--- config.mk ---
export PLATFORM = ihp-sg13g2
export DESIGN_NAME = shadow_regbank
export DESIGN_NICKNAME = d
export VERILOG_FILES = /design/src/rtl/shadow_regbank_pkg.sv /design/src/rtl/shadow_regbank_slot.sv /design/src/rtl/shadow_regbank.sv
export SDC_FILE = /design/constraint.sdc
export NUM_CORES = 1
export LEC_CHECK = 0
export BUFFER_PORTS_ARGS = -buffer_cell sg13g2_buf_2
export CAP_MARGIN = 15
export CORE_MARGIN = 24
export CORE_UTILIZATION = 49
export DETAILED_ROUTE_END_ITERATION = 10
export GPL_TIMING_DRIVEN = 0
export HOLD_SLACK_MARGIN = 0.02
export PLACE_DENSITY_LB_ADDON = 0.15
export SLEW_MARGIN = 5
export SYNTH_ARGS = -nofsm -noshare
export SYNTH_HDL_FRONTEND = slang
export SYNTH_SLANG_ARGS = --single-unit
--- constraint.sdc ---
create_clock -name i_clk -period 2.05 [get_ports i_clk]
set_input_delay 0.205 -clock i_clk [delete_from_list [all_inputs] [get_ports i_clk]]
set_output_delay 0.205 -clock i_clk [all_outputs]
set_load 0.01 [all_outputs]
--- src/rtl/shadow_regbank_pkg.sv ---
// Shared helpers for shadow_regbank: a constant-capable clog2 and the byte-merge used on shadow writes.
// The merge operates at the widest supported register width; callers cast to their own width.
package shadow_regbank_pkg;

  localparam int MAX_DATAW = 64;
  localparam int MAX_BEW   = MAX_DATAW / 8;

  function automatic int clog2(input int value);
    int res;
    int v;
    res = 0;
    v   = value - 1;
    while (v > 0) begin
      res++;
      v = v >> 1;
    end
    return (res == 0) ? 1 : res;
  endfunction

  function automatic logic [MAX_DATAW-1:0] merge(input logic [MAX_DATAW-1:0] old_v,
                                                 input logic [MAX_DATAW-1:0] new_v,
                                                 input logic [MAX_BEW-1:0]   be);
    logic [MAX_DATAW-1:0] res;
    for (int k = 0; k < MAX_BEW; k++) begin
      res[8*k +: 8] = be[k] ? new_v[8*k +: 8] : old_v[8*k +: 8];
    end
    return res;
  endfunction

endpackage

--- src/rtl/shadow_regbank_slot.sv ---
// One control register: a shadow copy that takes byte-merged writes and an active copy
// loaded from the (possibly just-written) shadow on commit.
module regbank_slot
  import shadow_regbank_pkg::*;
#(
  parameter int               DATAW  = 32,
  parameter logic [DATAW-1:0] RSTVAL = '0
) (
  input  logic               i_clk,
  input  logic               i_rst,
  input  logic               i_we,
  input  logic [DATAW/8-1:0] i_be,
  input  logic [DATAW-1:0]   i_data,
  input  logic               i_commit,
  output logic [DATAW-1:0]   o_active
);

  logic [DATAW-1:0] shadow_q;
  logic [DATAW-1:0] shadow_d;
  logic [DATAW-1:0] active_q;

  // NOTE: every always_comb output gets a value on every path, so no latch is inferred.
  always_comb begin
    shadow_d = shadow_q;
    if (i_we) begin
      shadow_d = DATAW'(merge(MAX_DATAW'(shadow_q), MAX_DATAW'(i_data), MAX_BEW'(i_be)));
    end
  end

  // NOTE: sequential state uses non-blocking assignments so all flops sample pre-edge values.
  always_ff @(posedge i_clk) begin
    if (i_rst) begin
      shadow_q <= RSTVAL;
      active_q <= RSTVAL;
    end else begin
      shadow_q <= shadow_d;
      // Commit takes shadow_d so a same-cycle write is included.
      if (i_commit) active_q <= shadow_d;
    end
  end

  assign o_active = active_q;

endmodule

--- src/rtl/shadow_regbank.sv ---
// Shadowed control-register bank with atomic commit, registered read port and range errors.
// Optional macro SHADOW_REGBANK_XOR_EN adds a registered XOR reduction of all active bits on o_xor.
module shadow_regbank
  import shadow_regbank_pkg::*;
#(
  parameter int               DATAW  = 32,
  parameter int               NREGS  = 8,
  parameter logic [DATAW-1:0] RSTVAL = '0
) (
  input  logic                   i_clk,
  input  logic                   i_rst,
  input  logic                   i_we,
  input  logic                   i_re,
  input  logic [7:0]             i_addr,
  input  logic [DATAW/8-1:0]     i_be,
  input  logic [DATAW-1:0]       i_data,
  input  logic                   i_commit,
  output logic [DATAW-1:0]       o_data,
  output logic                   o_rvalid,
  output logic                   o_err,
  output logic                   o_pending,
  output logic [NREGS*DATAW-1:0] o_regs,
  output logic                   o_xor
);

  localparam int BEW  = DATAW / 8;
  localparam int IDXW = clog2(NREGS);

  logic             in_range;
  logic [IDXW-1:0]  idx;
  logic [DATAW-1:0] active [NREGS];
  logic [DATAW-1:0] rd_word;

  logic [DATAW-1:0] data_q;
  logic             rvalid_q;
  logic             err_q;
  logic             pending_q;

  // Full 8-bit compare: index bits above IDXW must also be in range.
  assign in_range = ({1'b0, i_addr} < 9'(NREGS));
  assign idx      = i_addr[IDXW-1:0];

  for (genvar n = 0; n < NREGS; n++) begin : g_slot
    regbank_slot #(
      .DATAW  (DATAW),
      .RSTVAL (RSTVAL)
    ) u_slot (
      .i_clk    (i_clk),
      .i_rst    (i_rst),
      .i_we     (i_we && in_range && (idx == IDXW'(n))),
      .i_be     (i_be),
      .i_data   (i_data),
      .i_commit (i_commit),
      .o_active (active[n])
    );
    assign o_regs[n*DATAW +: DATAW] = active[n];
  end

  always_comb begin
    rd_word = '0;
    for (int n = 0; n < NREGS; n++) begin
      if (in_range && (idx == IDXW'(n))) rd_word = active[n];
    end
  end

  always_ff @(posedge i_clk) begin
    if (i_rst) begin
      data_q    <= '0;
      rvalid_q  <= 1'b0;
      err_q     <= 1'b0;
      pending_q <= 1'b0;
    end else begin
      rvalid_q <= i_re;
      err_q    <= (i_we || i_re) && !in_range;
      if (i_re) data_q <= rd_word;
      if (i_commit)                pending_q <= 1'b0;
      else if (i_we && in_range)   pending_q <= 1'b1;
    end
  end

  assign o_data    = data_q;
  assign o_rvalid  = rvalid_q;
  assign o_err     = err_q;
  assign o_pending = pending_q;

`ifdef SHADOW_REGBANK_XOR_EN
  logic xor_q;

  always_ff @(posedge i_clk) begin
    if (i_rst) xor_q <= ^{NREGS{RSTVAL}};
    else       xor_q <= ^o_regs;
  end

  assign o_xor = xor_q;
`else
  assign o_xor = 1'b0;
`endif

  // BEW documents the byte-enable width; it is the width of i_be.
  logic [BEW-1:0] be_unused_chk;
  assign be_unused_chk = i_be;

endmodule

--- ihp-sg13g2_excerpts/config.mk ---
# Some lines of ihp-sg13g2/config.mk
# A value set with ?= is a default, which the design's own settings replace.
export DONT_USE_CELLS += \
sg13g2_lgcp_1 \
sg13g2_sighold \
sg13g2_slgcp_1 \
sg13g2_dfrbp_2
export IO_PLACER_V ?= Metal2
export IO_PLACER_H ?= Metal3
export CORE_MARGIN ?= 17.5
export PLACE_DENSITY ?= 0.65
export MIN_ROUTING_LAYER    ?= Metal2
export MAX_ROUTING_LAYER    ?= Metal5
--- ihp-sg13g2_excerpts/tech.lef ---
# Some lines of ihp-sg13g2/lef/sg13g2_tech.lef
LAYER Metal2
  TYPE ROUTING ;
  DIRECTION VERTICAL ;
  PITCH 0.48 ;
  WIDTH 0.20 ;
END Metal2
LAYER Metal3
  TYPE ROUTING ;
  DIRECTION HORIZONTAL ;
  PITCH 0.42 ;
  WIDTH 0.20 ;
END Metal3
LAYER Metal4
  TYPE ROUTING ;
  DIRECTION VERTICAL ;
  PITCH 0.48 ;
  WIDTH 0.20 ;
END Metal4
LAYER Metal5
  TYPE ROUTING ;
  DIRECTION HORIZONTAL ;
  PITCH 0.42 ;
  WIDTH 0.20 ;
END Metal5
# Some lines of ihp-sg13g2/lef/sg13g2_stdcell.lef
SITE CoreSite
  CLASS CORE ;
  SIZE 0.48 BY 3.78 ;
END CoreSite
--- ihp-sg13g2_excerpts/setRC.tcl ---
# Some lines of ihp-sg13g2/setRC.tcl
# kohm/um and pF/um, for estimates until the routed wires are extracted.
set_layer_rc -layer Metal2 -resistance 2.53519E-03 -capacitance 1.69121E-04
set_layer_rc -layer Metal3 -resistance 1.54329E-03 -capacitance 1.82832E-04
set_layer_rc -layer Metal4 -resistance 6.31424E-04 -capacitance 1.66454E-04
set_layer_rc -layer Metal5 -resistance 6.84051E-04 -capacitance 8.57431E-05
set_wire_rc -signal -resistance 2.07259E-03 -capacitance 1.73072E-04
set_wire_rc -clock -resistance 2.48603E-03 -capacitance 1.44812E-04
--- ihp-sg13g2_excerpts/cells.lib ---
/* Parts of the Liberty data used for synthesis and timing (excerpt, values as in the source). It
   holds, for a selection of cell families, the type with the most instances after synthesis of run
   1. It also covers part of the worst setup path after synthesis of run 1. Delay tables are given
   for some arcs of that path. Further tables are examples, with their first few index points only.
   Other cells, attributes and tables are omitted. */
/* ihp-sg13g2/lib/sg13g2_stdcell_typ_1p20V_25C.lib */
library (sg13g2_stdcell_typ_1p20V_25C) {
  delay_model : table_lookup;
  capacitive_load_unit (1,pf);
  leakage_power_unit : "1pW";
  time_unit : "1ns";
  voltage_unit : "1V";
  nom_temperature : 25;
  nom_voltage : 1.2;
  operating_conditions (sg13g2_stdcell_typ_1p20V_25C) {
    process : 1;
    temperature : 25;
    voltage : 1.2;
  }
  lu_table_template (TIMING_DELAY_7x7ds1) {
    variable_1 : input_net_transition;
    variable_2 : total_output_net_capacitance;
  }
  power_lut_template (passive_POWER_7x1ds1) {
    variable_1 : input_transition_time;
  }
  cell (sg13g2_and2_1) {
    area : 9.072;
    cell_leakage_power : 137.61;
    pin (X) {
      direction : "output";
      function : "(A*B)";
      max_capacitance : 0.3;
    }
    pin (A) {
      direction : "input";
      capacitance : 0.00254256;
    }
    pin (B) {
      direction : "input";
      capacitance : 0.00253612;
    }
  }
  cell (sg13g2_buf_2) {
    area : 9.072;
    pin (X) {
      direction : "output";
      function : "A";
      max_capacitance : 0.6;
      timing () {
        related_pin : "A";
        timing_sense : positive_unate;
        timing_type : combinational;
        cell_rise (TIMING_DELAY_7x7ds1) {
          index_1 ("0.0186, 0.0966, 0.174, 0.3294, 0.6408, 1.263, 2.5074");
          index_2 ("0.001, 0.0468, 0.078, 0.1296, 0.216, 0.36, 0.6");
          values ( \
            "0.0560683, 0.126202, 0.169967, 0.241918, 0.362315, 0.562233, 0.895548", \
            "0.0935084, 0.164723, 0.20844, 0.280341, 0.400506, 0.601202, 0.934418", \
            "0.117733, 0.190429, 0.234213, 0.306203, 0.42641, 0.626761, 0.960431", \
            "0.152792, 0.229717, 0.272788, 0.344359, 0.46425, 0.664215, 0.997503", \
            "0.200937, 0.287749, 0.330368, 0.401223, 0.520785, 0.719891, 1.05289", \
            "0.26609, 0.368462, 0.411913, 0.48229, 0.601108, 0.800279, 1.13212", \
            "0.354724, 0.48041, 0.528316, 0.600564, 0.719995, 0.917843, 1.24889" \
          );
        }
      }
    }
    pin (A) {
      direction : "input";
      capacitance : 0.00261926;
    }
  }
  cell (sg13g2_dfrbpq_1) {
    area : 48.9888;
    cell_leakage_power : 510.516;
    pin (Q) {
      direction : "output";
      function : "IQ";
      max_capacitance : 0.3;
    }
    pin (CLK) {
      direction : "input";
      capacitance : 0.00276968;
      internal_power () {
        rise_power (passive_POWER_7x1ds1) {
          index_1 ("0.0186, 0.0966, 0.174");
          values ( \
            "0.0110468, 0.0106605, 0.0106869" \
          );
        }
      }
    }
    pin (D) {
      direction : "input";
      capacitance : 0.00141962;
    }
    pin (RESET_B) {
      direction : "input";
      capacitance : 0.00508666;
    }
    ff (IQ,IQN) {
      clear : "RESET_B'";
      clocked_on : "CLK";
      next_state : "D";
    }
  }
  cell (sg13g2_mux2_1) {
    area : 18.144;
    cell_leakage_power : 246.339;
    pin (X) {
      direction : "output";
      function : "(!S*A0)+(S*A1)";
      max_capacitance : 0.3;
    }
    pin (A0) {
      direction : "input";
      capacitance : 0.00278055;
    }
    pin (A1) {
      direction : "input";
      capacitance : 0.00288461;
    }
    pin (S) {
      direction : "input";
      capacitance : 0.00505031;
    }
  }
  cell (sg13g2_or4_1) {
    area : 14.5152;
    pin (X) {
      direction : "output";
      function : "(A+B+C+D)";
      max_capacitance : 0.3;
      timing () {
        related_pin : "A";
        timing_sense : positive_unate;
        timing_type : combinational;
        cell_fall (TIMING_DELAY_7x7ds1) {
          index_1 ("0.0186, 0.0966, 0.174, 0.3294, 0.6408, 1.263, 2.5074");
          index_2 ("0.001, 0.0234, 0.039, 0.0648, 0.108, 0.18, 0.3");
          values ( \
            "0.186325, 0.273292, 0.314355, 0.376627, 0.47518, 0.635858, 0.90263", \
            "0.21251, 0.299456, 0.341238, 0.403, 0.501472, 0.662333, 0.928837", \
            "0.231399, 0.318971, 0.360401, 0.422785, 0.520952, 0.681753, 0.948369", \
            "0.259576, 0.349301, 0.391453, 0.454151, 0.552887, 0.713769, 0.980452", \
            "0.297874, 0.392412, 0.436033, 0.500334, 0.599201, 0.760749, 1.0277", \
            "0.342544, 0.448359, 0.494647, 0.560988, 0.661532, 0.823234, 1.09098", \
            "0.390952, 0.517973, 0.570618, 0.642783, 0.748923, 0.912335, 1.18113" \
          );
        }
      }
    }
    pin (A) {
      direction : "input";
      capacitance : 0.00258785;
    }
    pin (B) {
      direction : "input";
      capacitance : 0.00249715;
    }
    pin (C) {
      direction : "input";
      capacitance : 0.00246439;
    }
    pin (D) {
      direction : "input";
      capacitance : 0.00238229;
    }
  }
}
; Cells and area after synthesis of run 1, for the excerpt's cell types
[synth_cell_usage]
columns = lib_cell, n, total_area_um2
row1 = dfrbpq_1, 547, 26796.9
row2 = and2_1, 252, 2286.1
row3 = mux2_1, 243, 4409.0
row4 = buf_2, 64, 580.6
row5 = or4_1, 3, 43.5
row6 = other types (28), 1298, 12233.9
row7 = all cells, 2407, 46350.1

; Slew, load and delay along the worst setup path after synthesis of run 1
; OpenSTA, ideal clock, no wires.
[synth_path_start]
kind = input -> register
input_arrival_ns = 0.2050
[synth_arcs]
columns = lib_cell, arc, edges, input_transition_ns, fanout, output_load_pF, arc_delay_ns
row1 = or4_1, A->X, fall->fall, 0.0000, 1, 0.0036, 0.1900
row2 = buf_4, A->X, fall->fall, 0.0438, 4, 0.0149, 0.0842
row3 = buf_4, A->X, fall->fall, 0.0274, 10, 0.0289, 0.0860
row4 = nor4_1, B->Y, fall->rise, 0.0369, 1, 0.0027, 0.1367
row5 = buf_2, A->X, rise->rise, 0.1129, 8, 0.0408, 0.1607
row6 = mux2_1, S->X, rise->fall, 0.0935, 2, 0.0053, 0.1834
row7 = mux2_1, A1->X, fall->fall, 0.0426, 1, 0.0025, 0.1117
row8 = and2_1, B->X, fall->fall, 0.0345, 1, 0.0014, 0.0698
[synth_capture]
arrival_ns = 1.2276
required_time_ns = 1.9329
slack_ns = 0.7053

==> results of run 1 <==
==> placed cells by master (no fill, tap or decap), types with 111 or more instances in the layout <==
master,Yosys,layout
nor2_1,125,125
tiehi,1,547
a21oi_1,238,238
nand2_1,136,136
mux2_1,243,243
dfrbpq_1,547,547
buf_2,64,385
o21ai_1,177,177
buf_1,160,320
and2_1,252,252
a22oi_1,111,111
==> final cells by class <==
class                      count  area [um2]  area share
tie                          548        3977     0.06760
timing repair buffer         481        4073     0.06923
multi-input combinational   1591       17180      0.2920
inverter                       8       47.17   0.0008018
clock buffer                  98        4445     0.07555
buffer                       259        2313     0.03932
sequential                   547       26800      0.4555
==> routing by layer <==
layer	GRT usage	vias to the layer above	share of wire
Metal4	0.01306	106	0.064
Metal1	-	10472	-
Metal2	0.3111	10368	0.40
Metal3	0.2950	1083	0.52
Metal5	0.002606	-	0.010
==> power by group through the flow <==
stage	combinational [mW]	clock, mW	sequential (mW)
after global placement	1.15	0	14.8
after global routing	1.41	10.7	14.7
final	1.34	10.4	14.7
after CTS	1.28	10.3	14.7
after floorplan	0.643	0	14.8
after detailed placement	1.27	0	14.8
==> final timing paths <==
check	slack [ps]	endpoint
max	-20	o_err
min	100	o_pending
max reg2reg	780	o_data[22]
min reg2reg	280	o_data[19]
==> cells by family after synthesis <==
kind of cell,synth area share
AOI/OAI and AO/OA,0.1142
DFF,0.5781
and+or+nand+nor,0.1449
other,0.0003132
buffers and inverters,0.05093
muxes,0.1116
==> state kept, by name, summed over array words and instances (netlist names) <==
name / cells
g_slot.u_slot.o_active: 256
o_rvalid: 1
o_data: 32
o_pending: 1
g_slot.u_slot.shadow_q: 256
o_err: 1
==> cells in the mapped netlist <==
master / number
o21ai_1: 177
nor2b_1: 98
nand3_1: 66
buf_2: 64
a21o_1: 6
or3_1: 1
and3_1: 2
tielo: 1
or2_1: 8
nor3_2: 1
a221oi_1: 17
dfrbpq_1: 547
nor4_1: 12
or4_1: 3
nor3_1: 4
mux4_1: 20
buf_8: 7
buf_4: 28
inv_2: 2
inv_1: 6
a22oi_1: 111
buf_1: 160
nor2_2: 2
and2_1: 252
nand2b_1: 43
nand2_1: 136
nor2_1: 125
nor4_2: 1
a21oi_1: 238
tiehi: 1
nand4_1: 23
nand3b_1: 2
mux2_1: 243
==> worst max-delay path, cell delays in order <==
cell and delay, ps:
buf_2 70, buf_2 120, buf_1 210, inv_1 210, buf_1 170, buf_1 230
buf_1 290, buf_1 390, o21ai_1 120, nor2_1 210
==> timing repair <==
action,in CTS,in global routing
setup endpoints to repair,7,9
gates resized for setup,2,3
gates cloned,0,0
==> qor.yml, run 1 <==
global_routing:
  grt_pass1_wl_um: 208500
  first_global_vias: 22066
  grt_max_degree: 17
  overflow: 0
  antenna_found_initial: 0
  grt_usage: 0.1552
yosys:
  syn_avg_cell_area_um2: 19.26
  synth_area_leaders: "dfrbpq_1, mux2_1, and2_1"
  ys_seq_area_frac: 0.5781
  yosysUniqueCellTypes: 33
  synth_seq_cells: 547
  synth_area_leader_cell: "dfrbpq_1"
  netlist_area_um2: 46350
  synth_top_area_frac: 0.5781
  netlist_instances: 2407
  ys_warn_count: 1
floorplan:
  row_count: 80
  die_y_um: 355.6
  placeableCoreArea_um2: 92900
  well_tap_count: 0
  io_pins: 341
  initial_utilization: 0.4990
  die_w_um: 355.6
  dieArea_um2: 126400
worst_setup_path:
  arrival_ps: 2220
  critPathLaunchType: "input port"
  critPathLaunch: "i_rst"
  r2r.worst_path.cells: 5
  cp.required_ps: 2200
  cp-end-kind: "flop"
  r2r_start: "g_slot[7].u_slot.o_active[22]"
  criticalPathCategory: "input port to flop"
  worstPathMaxFanout: 8
pwr:
  p_sw_frac: 0.1694
  p_per_area_nw_per_um2: 449.4
  p_leak_nw: 2498
  power_mw: 26.44
  p_sw_mw: 4.478
  clkPwrFrac: 0.392
  combinationalPowerShare: 0.051
  power_frac_seq: 0.557
  peakVddDrop_uv: 15080
  p_int_mw: 21.96
drt:
  wl_metal2_um: 62360
  drtIter0Drc: 1665
  via_per_inst: 6.237
  drtPass1Iterations: 5
  wl_metal3_um: 80210
  wl_metal4_um: 9929
  wl_um: 154100
  post_drt_wl_per_cell_um: 43.62
  drtAntennaViolNets: 0
  drc: 0
  vias: 22029
clock_tree:
  hold_buffers: 0
  cts_max_level: 4
  cts.path.max_buffers: 3
  cts_sinks: 547
  cts_inserted_buffers: 86
  cts_setup_buffers: 0
  root_buffer: "buf_16"
  worstSkewPairLatency_ps: 340
  cts_tree: "built"
  clkTransAtPathRegs_ps: 30
cells_and_area:
  finalNetCount: 3571
  fin_area_um2: 58840
  area_delta_synth_final_pct: 26.93
  fin_util: 0.6333
  nFillCells: 4644
  final_cells: 3532
  drive_gt1_frac: 0.1484
  antennaDiodeCount: 0
placement:
  place.gp.congestion: 0.5702
  place_area_um2: 54380
  dp.cells: 3434
  dpl_worst_slack_ps: -542.0
  portBuffers: 316
  place_hpwl_um: 126700
timing:
  slew_headroom: 0.7531
  drv_slew: 0
  rsz0062_at_grt: "false"
  timing.fmax_mhz: 482.6
  setup_viol: 1
  worst_slack_ps: -22.21
  fin_setup_tns_ps: -22.21
  finalHoldViolCount: 0
  timing.hold.ws_ps: 99.46
  worst_pin_slew_ps: 619.2
  drv_fanout: 1
  clock_skew_ps: 11.52
  post-route-min-period_ps: 2072
  finalCritPeriodShare: 1.011
min_path:
  hp-start: "i_we"
  hold_depth: 3
  hp-class: "input port to flop"
status:
  violations: "fanout limit, setup timing"
  outcome: "complete, but fails checks"
run:
  drv_cap: 0
Power figures use the tool's default switching activity.
==> run 2, diff against run 1 <==
--- a/config.mk
+++ b/config.mk
@@ -5,6 +5,7 @@
 export SDC_FILE = /design/constraint.sdc
 export NUM_CORES = 1
 export LEC_CHECK = 0
+export ABC_AREA = 1
 export BUFFER_PORTS_ARGS = -buffer_cell sg13g2_buf_2
 export CAP_MARGIN = 15
 export CORE_MARGIN = 24
==> qor.yml, run 2 <==
status:
  outcome: "complete, but fails checks"  # unchanged
  violations: "fanout limit"  # was fanout limit, setup timing
pwr:
  power_frac_seq: 0.560  # was 0.557
  combinationalPowerShare: 0.047  # was 0.051
  clkPwrFrac: 0.393  # was 0.392
  p_leak_nw: 2597  # was 2498 nW
  p_sw_frac: 0.1699  # was 0.1694
  peakVddDrop_uv: 14720  # was 15080 uV
  p_per_area_nw_per_um2: 432.3  # was 449.4 nW/um2
  power_mw: 26.48  # was 26.44 mW
  p_int_mw: 21.98  # was 21.96 mW
  p_sw_mw: 4.499  # was 4.478 mW
cells_and_area:
  mostFrequentLayoutCells: "nand2_1, dfrbpq_1, tiehi, inv_1, nand3_1"  # was dfrbpq_1, tiehi, buf_2, buf_1, and2_1
  fin_util: 0.6285  # was 0.6333
  drive_gt1_frac: 0.1495  # was 0.1484
  area_delta_synth_final_pct: 26.33  # was 26.93%
  nFillCells: 5176  # was 4644
  finalNetCount: 4380  # was 3571
  fin_area_um2: 61250  # was 58840 um2
  antennaDiodeCount: 0  # unchanged
  final_common_cell: "nand2_1"
floorplan:
  row_count: 82  # was 80
  die_w_um: 362.6  # was 355.6 um
  placeableCoreArea_um2: 97450  # was 92900 um2
  io_pins: 341  # unchanged
  initial_utilization: 0.4975  # was 0.4990
  die_y_um: 362.6  # was 355.6 um
  well_tap_count: 0  # unchanged
  dieArea_um2: 131500  # was 126400 um2
worst_setup_path:
  critPathLaunchType: "input port"  # unchanged
  path_cells: "buf_2, nor2_2, buf_8, buf_1, inv_1, nor3_1, buf_2, buf_8, buf_1, nand2_1, o21ai_1, a21oi_1, a21oi_1"  # was buf_2, buf_2, buf_1, inv_1, buf_1, buf_1, buf_1, buf_1, o21ai_1, nor2_1
  arrival_ps: 2240  # was 2220 ps
  r2r-end: "o_data[6]"  # was o_data[22]
  r2r.worst_path.cells: 4  # was 5
  cp-end-kind: "flop"  # unchanged
  cp.required_ps: 2260  # was 2200 ps
  cpPeakStageDelay_ps: 390  # about the same
  rrSetupSlack_ps: 1240  # was 780 ps
  r2r_start: "g_slot[4].u_slot.o_active[6]"  # was g_slot[7].u_slot.o_active[22]
  criticalPathCategory: "input port to flop"  # unchanged
  slowest_stage: "buf_1"  # unchanged
  critPathLaunch: "i_addr[1]"  # was i_rst
  worstPathMaxFanout: 8  # unchanged
drt:
  drtAntennaViolNets: 0  # unchanged
  vias: 25362  # was 22029
  drtPass1Iterations: 5  # unchanged
  wl_um: 162500  # was 154100 um
  drc: 0  # unchanged
  via_per_inst: 5.842  # was 6.237
  post_drt_wl_per_cell_um: 37.44  # was 43.62 um
  drtIter0Drc: 2201  # was 1665
yosys:
  synth_top_area_frac: 0.5527  # was 0.5781
  synth_seq_cells: 547  # unchanged
  yosysMostFrequentCell: "nand2_1"  # was dfrbpq_1
  netlist_area_um2: 48490  # was 46350 um2
  ys_warn_count: 1  # unchanged
  syn_avg_cell_area_um2: 15.25  # was 19.26 um2
  synth_area_leader_cell: "dfrbpq_1"  # unchanged
  ys_seq_area_frac: 0.5527  # was 0.5781
  yosysUniqueCellTypes: 25  # was 33
  netlist_instances: 3180  # was 2407
  synth_area_leaders: "dfrbpq_1, nand2_1, nand3_1"  # was dfrbpq_1, mux2_1, and2_1
  synthFlopType: "dfrbpq_1"  # unchanged
  synth_common_cells: "nand2_1, dfrbpq_1, inv_1"  # was dfrbpq_1, and2_1, mux2_1
global_routing:
  grt_pass1_wl_um: 221200  # was 208500 um
  grt_usage: 0.1578  # was 0.1552
  grt_max_degree: 17  # unchanged
  first_global_vias: 24170  # was 22066
  overflow: 0  # unchanged
  antenna_found_initial: 0  # unchanged
timing:
  slew_headroom: 0.7245  # was 0.7531
  finalHoldViolCount: 0  # unchanged
  finalCritPeriodShare: 0.9908  # was 1.011
  rsz0062_at_grt: "false"  # unchanged
  timing.fmax_mhz: 492.3  # was 482.6 MHz
  drv_fanout: 1  # unchanged
  setup_viol: 0  # was 1
  drv_slew: 0  # unchanged
  clock_skew_ps: 10.31  # was 11.52 ps
  fin_setup_tns_ps: 0  # was -22.21 ps
  post-route-min-period_ps: 2031  # was 2072 ps
  worst_pin_slew_ps: 690.9  # was 619.2 ps
clock_tree:
  root_buffer: "buf_16"  # unchanged
  clkTransAtPathRegs_ps: 30  # about the same
  cts_inserted_buffers: 86  # unchanged
  cts_max_level: 4  # unchanged
  worstSkewPairLatency_ps: 340  # about the same
  cts_resized: 3  # was 2
  cts.path.max_buffers: 3  # unchanged
  cts_sinks: 547  # unchanged
  cts_setup_buffers: 0  # unchanged
  cts_tree: "built"  # unchanged
  hold_buffers: 0  # unchanged
placement:
  place_area_um2: 56800  # was 54380 um2
  place_hpwl_um: 130700  # was 126700 um
  place.gp.congestion: 0.5472  # was 0.5702
  portBuffers: 330  # was 316
min_path:
  hold_depth: 3  # unchanged
  hold_end: "g_slot[7].u_slot.o_active[3]"  # was o_pending
  hp-start: "i_rst"  # was i_we
  hp-class: "input port to flop"  # unchanged
run:
  drv_cap: 0  # unchanged
## run 2: cell count changes after synthesis, sizes merged, moves of 42 or more
| cell | delta |
|---|---|
| a21oi | +107 |
| a22oi | -111 |
| and2 | -252 |
| inv | +531 |
| mux2 | -243 |
| nand2 | +485 |
| nand2b | -42 |
| nand3 | +399 |
| nor2 | +83 |
| nor2b | -97 |
| o21ai | -77 |
## run 2: cells by family after synthesis
logic type,count (synthesis),synth area share
AND/OR/NAND/NOR,1408,0.2396
flip-flops,547,0.5527
AO/OA/AOI/OAI,445,0.08674
buffers and inverters,778,0.1206
other,2,0.0002994
## run 2: worst max-delay path by stage
stage / slack (ps) / to / cells after the start
after floorplan: 840 / g_slot[0].u_slot.o_active[1] / 12
after global placement: 280 / o_data[17] / 11
after detailed placement: -620 / o_data[25] / 14
after CTS: 130 / o_data[18] / 13
after global routing: 2 / o_data[25] / 14
final: 20 / o_data[18] / 13
## run 2: power groups by stage
stage	logic [mW]	registers, mW	clock network (mW)
2_1_floorplan	0.521	14.9	0
3_3_place_gp	1.10	14.9	0
3_5_place_dp	1.20	14.9	0
4_1_cts	1.20	14.8	10.3
5_1_grt	1.34	14.8	10.7
6_report	1.24	14.8	10.4
## run 2: metrics by stage
step                setup WS (ps)  hold WS [ps]  cells
detailed placement         -621.6         278.9   4243
global placement            281.9         279.4   4056
finish                      18.88         154.0   4341
floorplan                   842.6         280.8   3726
global route                1.807         85.87   4341
CTS                         127.0         78.05   4341
## run 2: final cells by class
type | instances | area (um2) | share of cell area
Tie cell | 548 | 3977 | 0.06493
Timing Repair Buffer | 517 | 4356 | 0.07112
Buffer | 239 | 2894 | 0.04725
Inverter | 539 | 2956 | 0.04826
Sequential cell | 547 | 26800 | 0.4375
Multi-Input combinational cell | 1853 | 15830 | 0.2584
Clock buffer | 98 | 4445 | 0.07258
## run 2: worst max-delay path: cells and delay by family
kind	cells	cell delay, ps
buffers and inverters	7	1360
AOI/OAI and AO/OA	3	270
and+or+nand+nor	3	390
## run 2: per-layer routing
metal,track usage,up-vias,routed length [um]
Metal1,-,12236,-
Metal2,0.3594,11706,71410
Metal3,0.2654,1339,75610
Metal4,0.01526,81,14630
Metal5,0.001160,-,866
==> run 3, diff against run 2 <==
--- a/config.mk
+++ b/config.mk
@@ -9,7 +9,7 @@
 export BUFFER_PORTS_ARGS = -buffer_cell sg13g2_buf_2
 export CAP_MARGIN = 15
 export CORE_MARGIN = 24
-export CORE_UTILIZATION = 49
+export CORE_UTILIZATION = 55
 export DETAILED_ROUTE_END_ITERATION = 10
 export GPL_TIMING_DRIVEN = 0
 export HOLD_SLACK_MARGIN = 0.02
==> qor.yml, run 3 (same netlist as run 2, synthesis figures left out) <==
clock_tree:
  cts_tree: "built"  # unchanged
  hold_buffers: 0  # unchanged
  worstSkewPairLatency_ps: 340  # about the same
  cts_sinks: 547  # unchanged
  clkTransAtPathRegs_ps: 30  # about the same
  cts_setup_buffers: 0  # unchanged
  root_buffer: "buf_16"  # unchanged
  cts_inserted_buffers: 86  # unchanged
  cts_max_level: 4  # unchanged
  cts.path.max_buffers: 3  # unchanged
cells_and_area:
  nFillCells: 4164  # was 5176
  final_cells: 4341  # unchanged
  fin_util: 0.7095  # was 0.6285
  antennaDiodeCount: 0  # unchanged
  drive_gt1_frac: 0.1500  # was 0.1495
  final_common_cell: "nand2_1"  # unchanged
  mostFrequentLayoutCells: "nand2_1, dfrbpq_1, tiehi, inv_1, nand3_1"  # unchanged
  area_delta_synth_final_pct: 26.34  # was 26.33%
  multi_input_area_um2: 15830  # unchanged
  finalNetCount: 4380  # unchanged
  seq_area_um2: 26800  # unchanged
  fin_area_um2: 61260  # was 61250 um2
floorplan:
  die_y_um: 344.9  # was 362.6 um
  row_count: 77  # was 82
  dieArea_um2: 119000  # was 131500 um2
  placeableCoreArea_um2: 86340  # was 97450 um2
  die_w_um: 344.9  # was 362.6 um
  io_pins: 341  # unchanged
  well_tap_count: 0  # unchanged
  initial_utilization: 0.5616  # was 0.4975
global_routing:
  antenna_found_initial: 1  # was 0
  grt_usage: 0.1730  # was 0.1578
  first_global_vias: 24038  # was 24170
  grt_max_degree: 17  # unchanged
  grt_pass1_wl_um: 218100  # was 221200 um
  overflow: 0  # unchanged
worst_setup_path:
  arrival_ps: 2200  # was 2240 ps
  cp.required_ps: 2250  # was 2260 ps
  worstPathMaxFanout: 8  # unchanged
  critPathLaunchType: "input port"  # unchanged
  cp-end-kind: "flop"  # unchanged
  criticalPathCategory: "input port to flop"  # unchanged
timing:
  worst_pin_slew_ps: 610.3  # was 690.9 ps
  timing.hold.ws_ps: 153.9  # was 154.0 ps
  clock_skew_ps: 4.357  # was 10.31 ps
  finalHoldViolCount: 0  # unchanged
  post-route-min-period_ps: 2000  # was 2031 ps
  timing.fmax_mhz: 500.1  # was 492.3 MHz
  slew_headroom: 0.7566  # was 0.7245
  drv_slew: 0  # unchanged
  setup_viol: 0  # unchanged
  rsz0062_at_grt: "false"  # unchanged
  finalCritPeriodShare: 0.9754  # was 0.9908
  drv_fanout: 1  # unchanged
pwr:
  power_mw: 26.48  # about the same
  p_per_area_nw_per_um2: 432.2  # was 432.3 nW/um2
  peakVddDrop_uv: 18000  # was 14720 uV
  p_leak_nw: 1929  # was 2597 nW
drt:
  drtAntennaViolNets: 0  # unchanged
  drtPass1Iterations: 5  # unchanged
  wl_um: 161100  # was 162500 um
  wl_metal3_um: 74300  # was 75610 um
  via_per_inst: 5.954  # was 5.842
  post_drt_wl_per_cell_um: 37.12  # was 37.44 um
  vias: 25845  # was 25362
  drc: 0  # unchanged
  wl_metal4_um: 13820  # was 14630 um
  wl_metal2_um: 72090  # was 71410 um
  drtIter0Drc: 2244  # was 2201
placement:
  place_area_um2: 56800  # unchanged
  place.gp.congestion: 0.5445  # was 0.5472
  portBuffers: 330  # unchanged
  dp.cells: 4243  # unchanged
  place_hpwl_um: 129700  # was 130700 um
min_path:
  hp-class: "input port to flop"  # unchanged
status:
  outcome: "complete, but fails checks"  # unchanged
  violations: "fanout limit"  # unchanged
run:
  drv_cap: 0  # unchanged
[run 3: cell count changes in the layout (fill, tap and decap cells not counted)]
cell / previous run / this run
buf_1: 280 / 278
buf_2: 400 / 401
buf_4: 32 / 33
[run 3: stage by stage]
step                setup WS [ps]  TNS, ps
floorplan                   842.6        0
global placement            244.5        0
detailed placement         -624.0    -9164
CTS                         119.1        0
global route                21.94        0
finish                      50.33        0
[run 3: cell type report]
type                            instances  share of cell area
Sequential cell                       547              0.4374
Buffer                                239             0.04724
Tie cell                              548             0.06492
Timing Repair Buffer                  517             0.07126
Inverter                              539             0.04825
Clock buffer                           98             0.07256
Multi-Input combinational cell       1853              0.2583
[run 3: final timing paths]
kind | start | to | slack, ps | depth (start not counted)
max | i_addr[5] | o_data[21] | 50 | 12
min | i_rst | g_slot[7].u_slot.shadow_q[31] | 150 | 3
min reg2reg | o_pending | o_pending | 300 | 2
max reg2reg | g_slot[3].u_slot.o_active[23] | o_data[23] | 1250 | 4
[run 3: critical path, stage by stage]
cell and delay (ps):
buf_2 60, nor2_2 70, nand2_2 120, nor3_2 160, buf_8 120, buf_1 210, nand2_2 150, buf_2 180
buf_1 400, o21ai_1 240, a21oi_1 140, a21oi_1 130
[run 3: metal layers]
layer,share of wire,up-vias,track usage
Metal1,-,12233,-
Metal2,0.45,12103,0.3950
Metal3,0.46,1445,0.2876
Metal4,0.086,64,0.01920
Metal5,0.0057,-,0.001790
[run 3: repair_timing]
item                                    in CTS  in global routing
resized for setup                            3                  3
endpoints found under the setup margin      10                  5
endpoints found under the hold margin        0                  0
[run 3: report_power, final]
group / total, mW / internal, mW / switching [mW]
registers: 14.8 / 14.7 / 0.117
clock network: 10.4 / 6.94 / 3.46
logic: 1.25 / 0.325 / 0.923
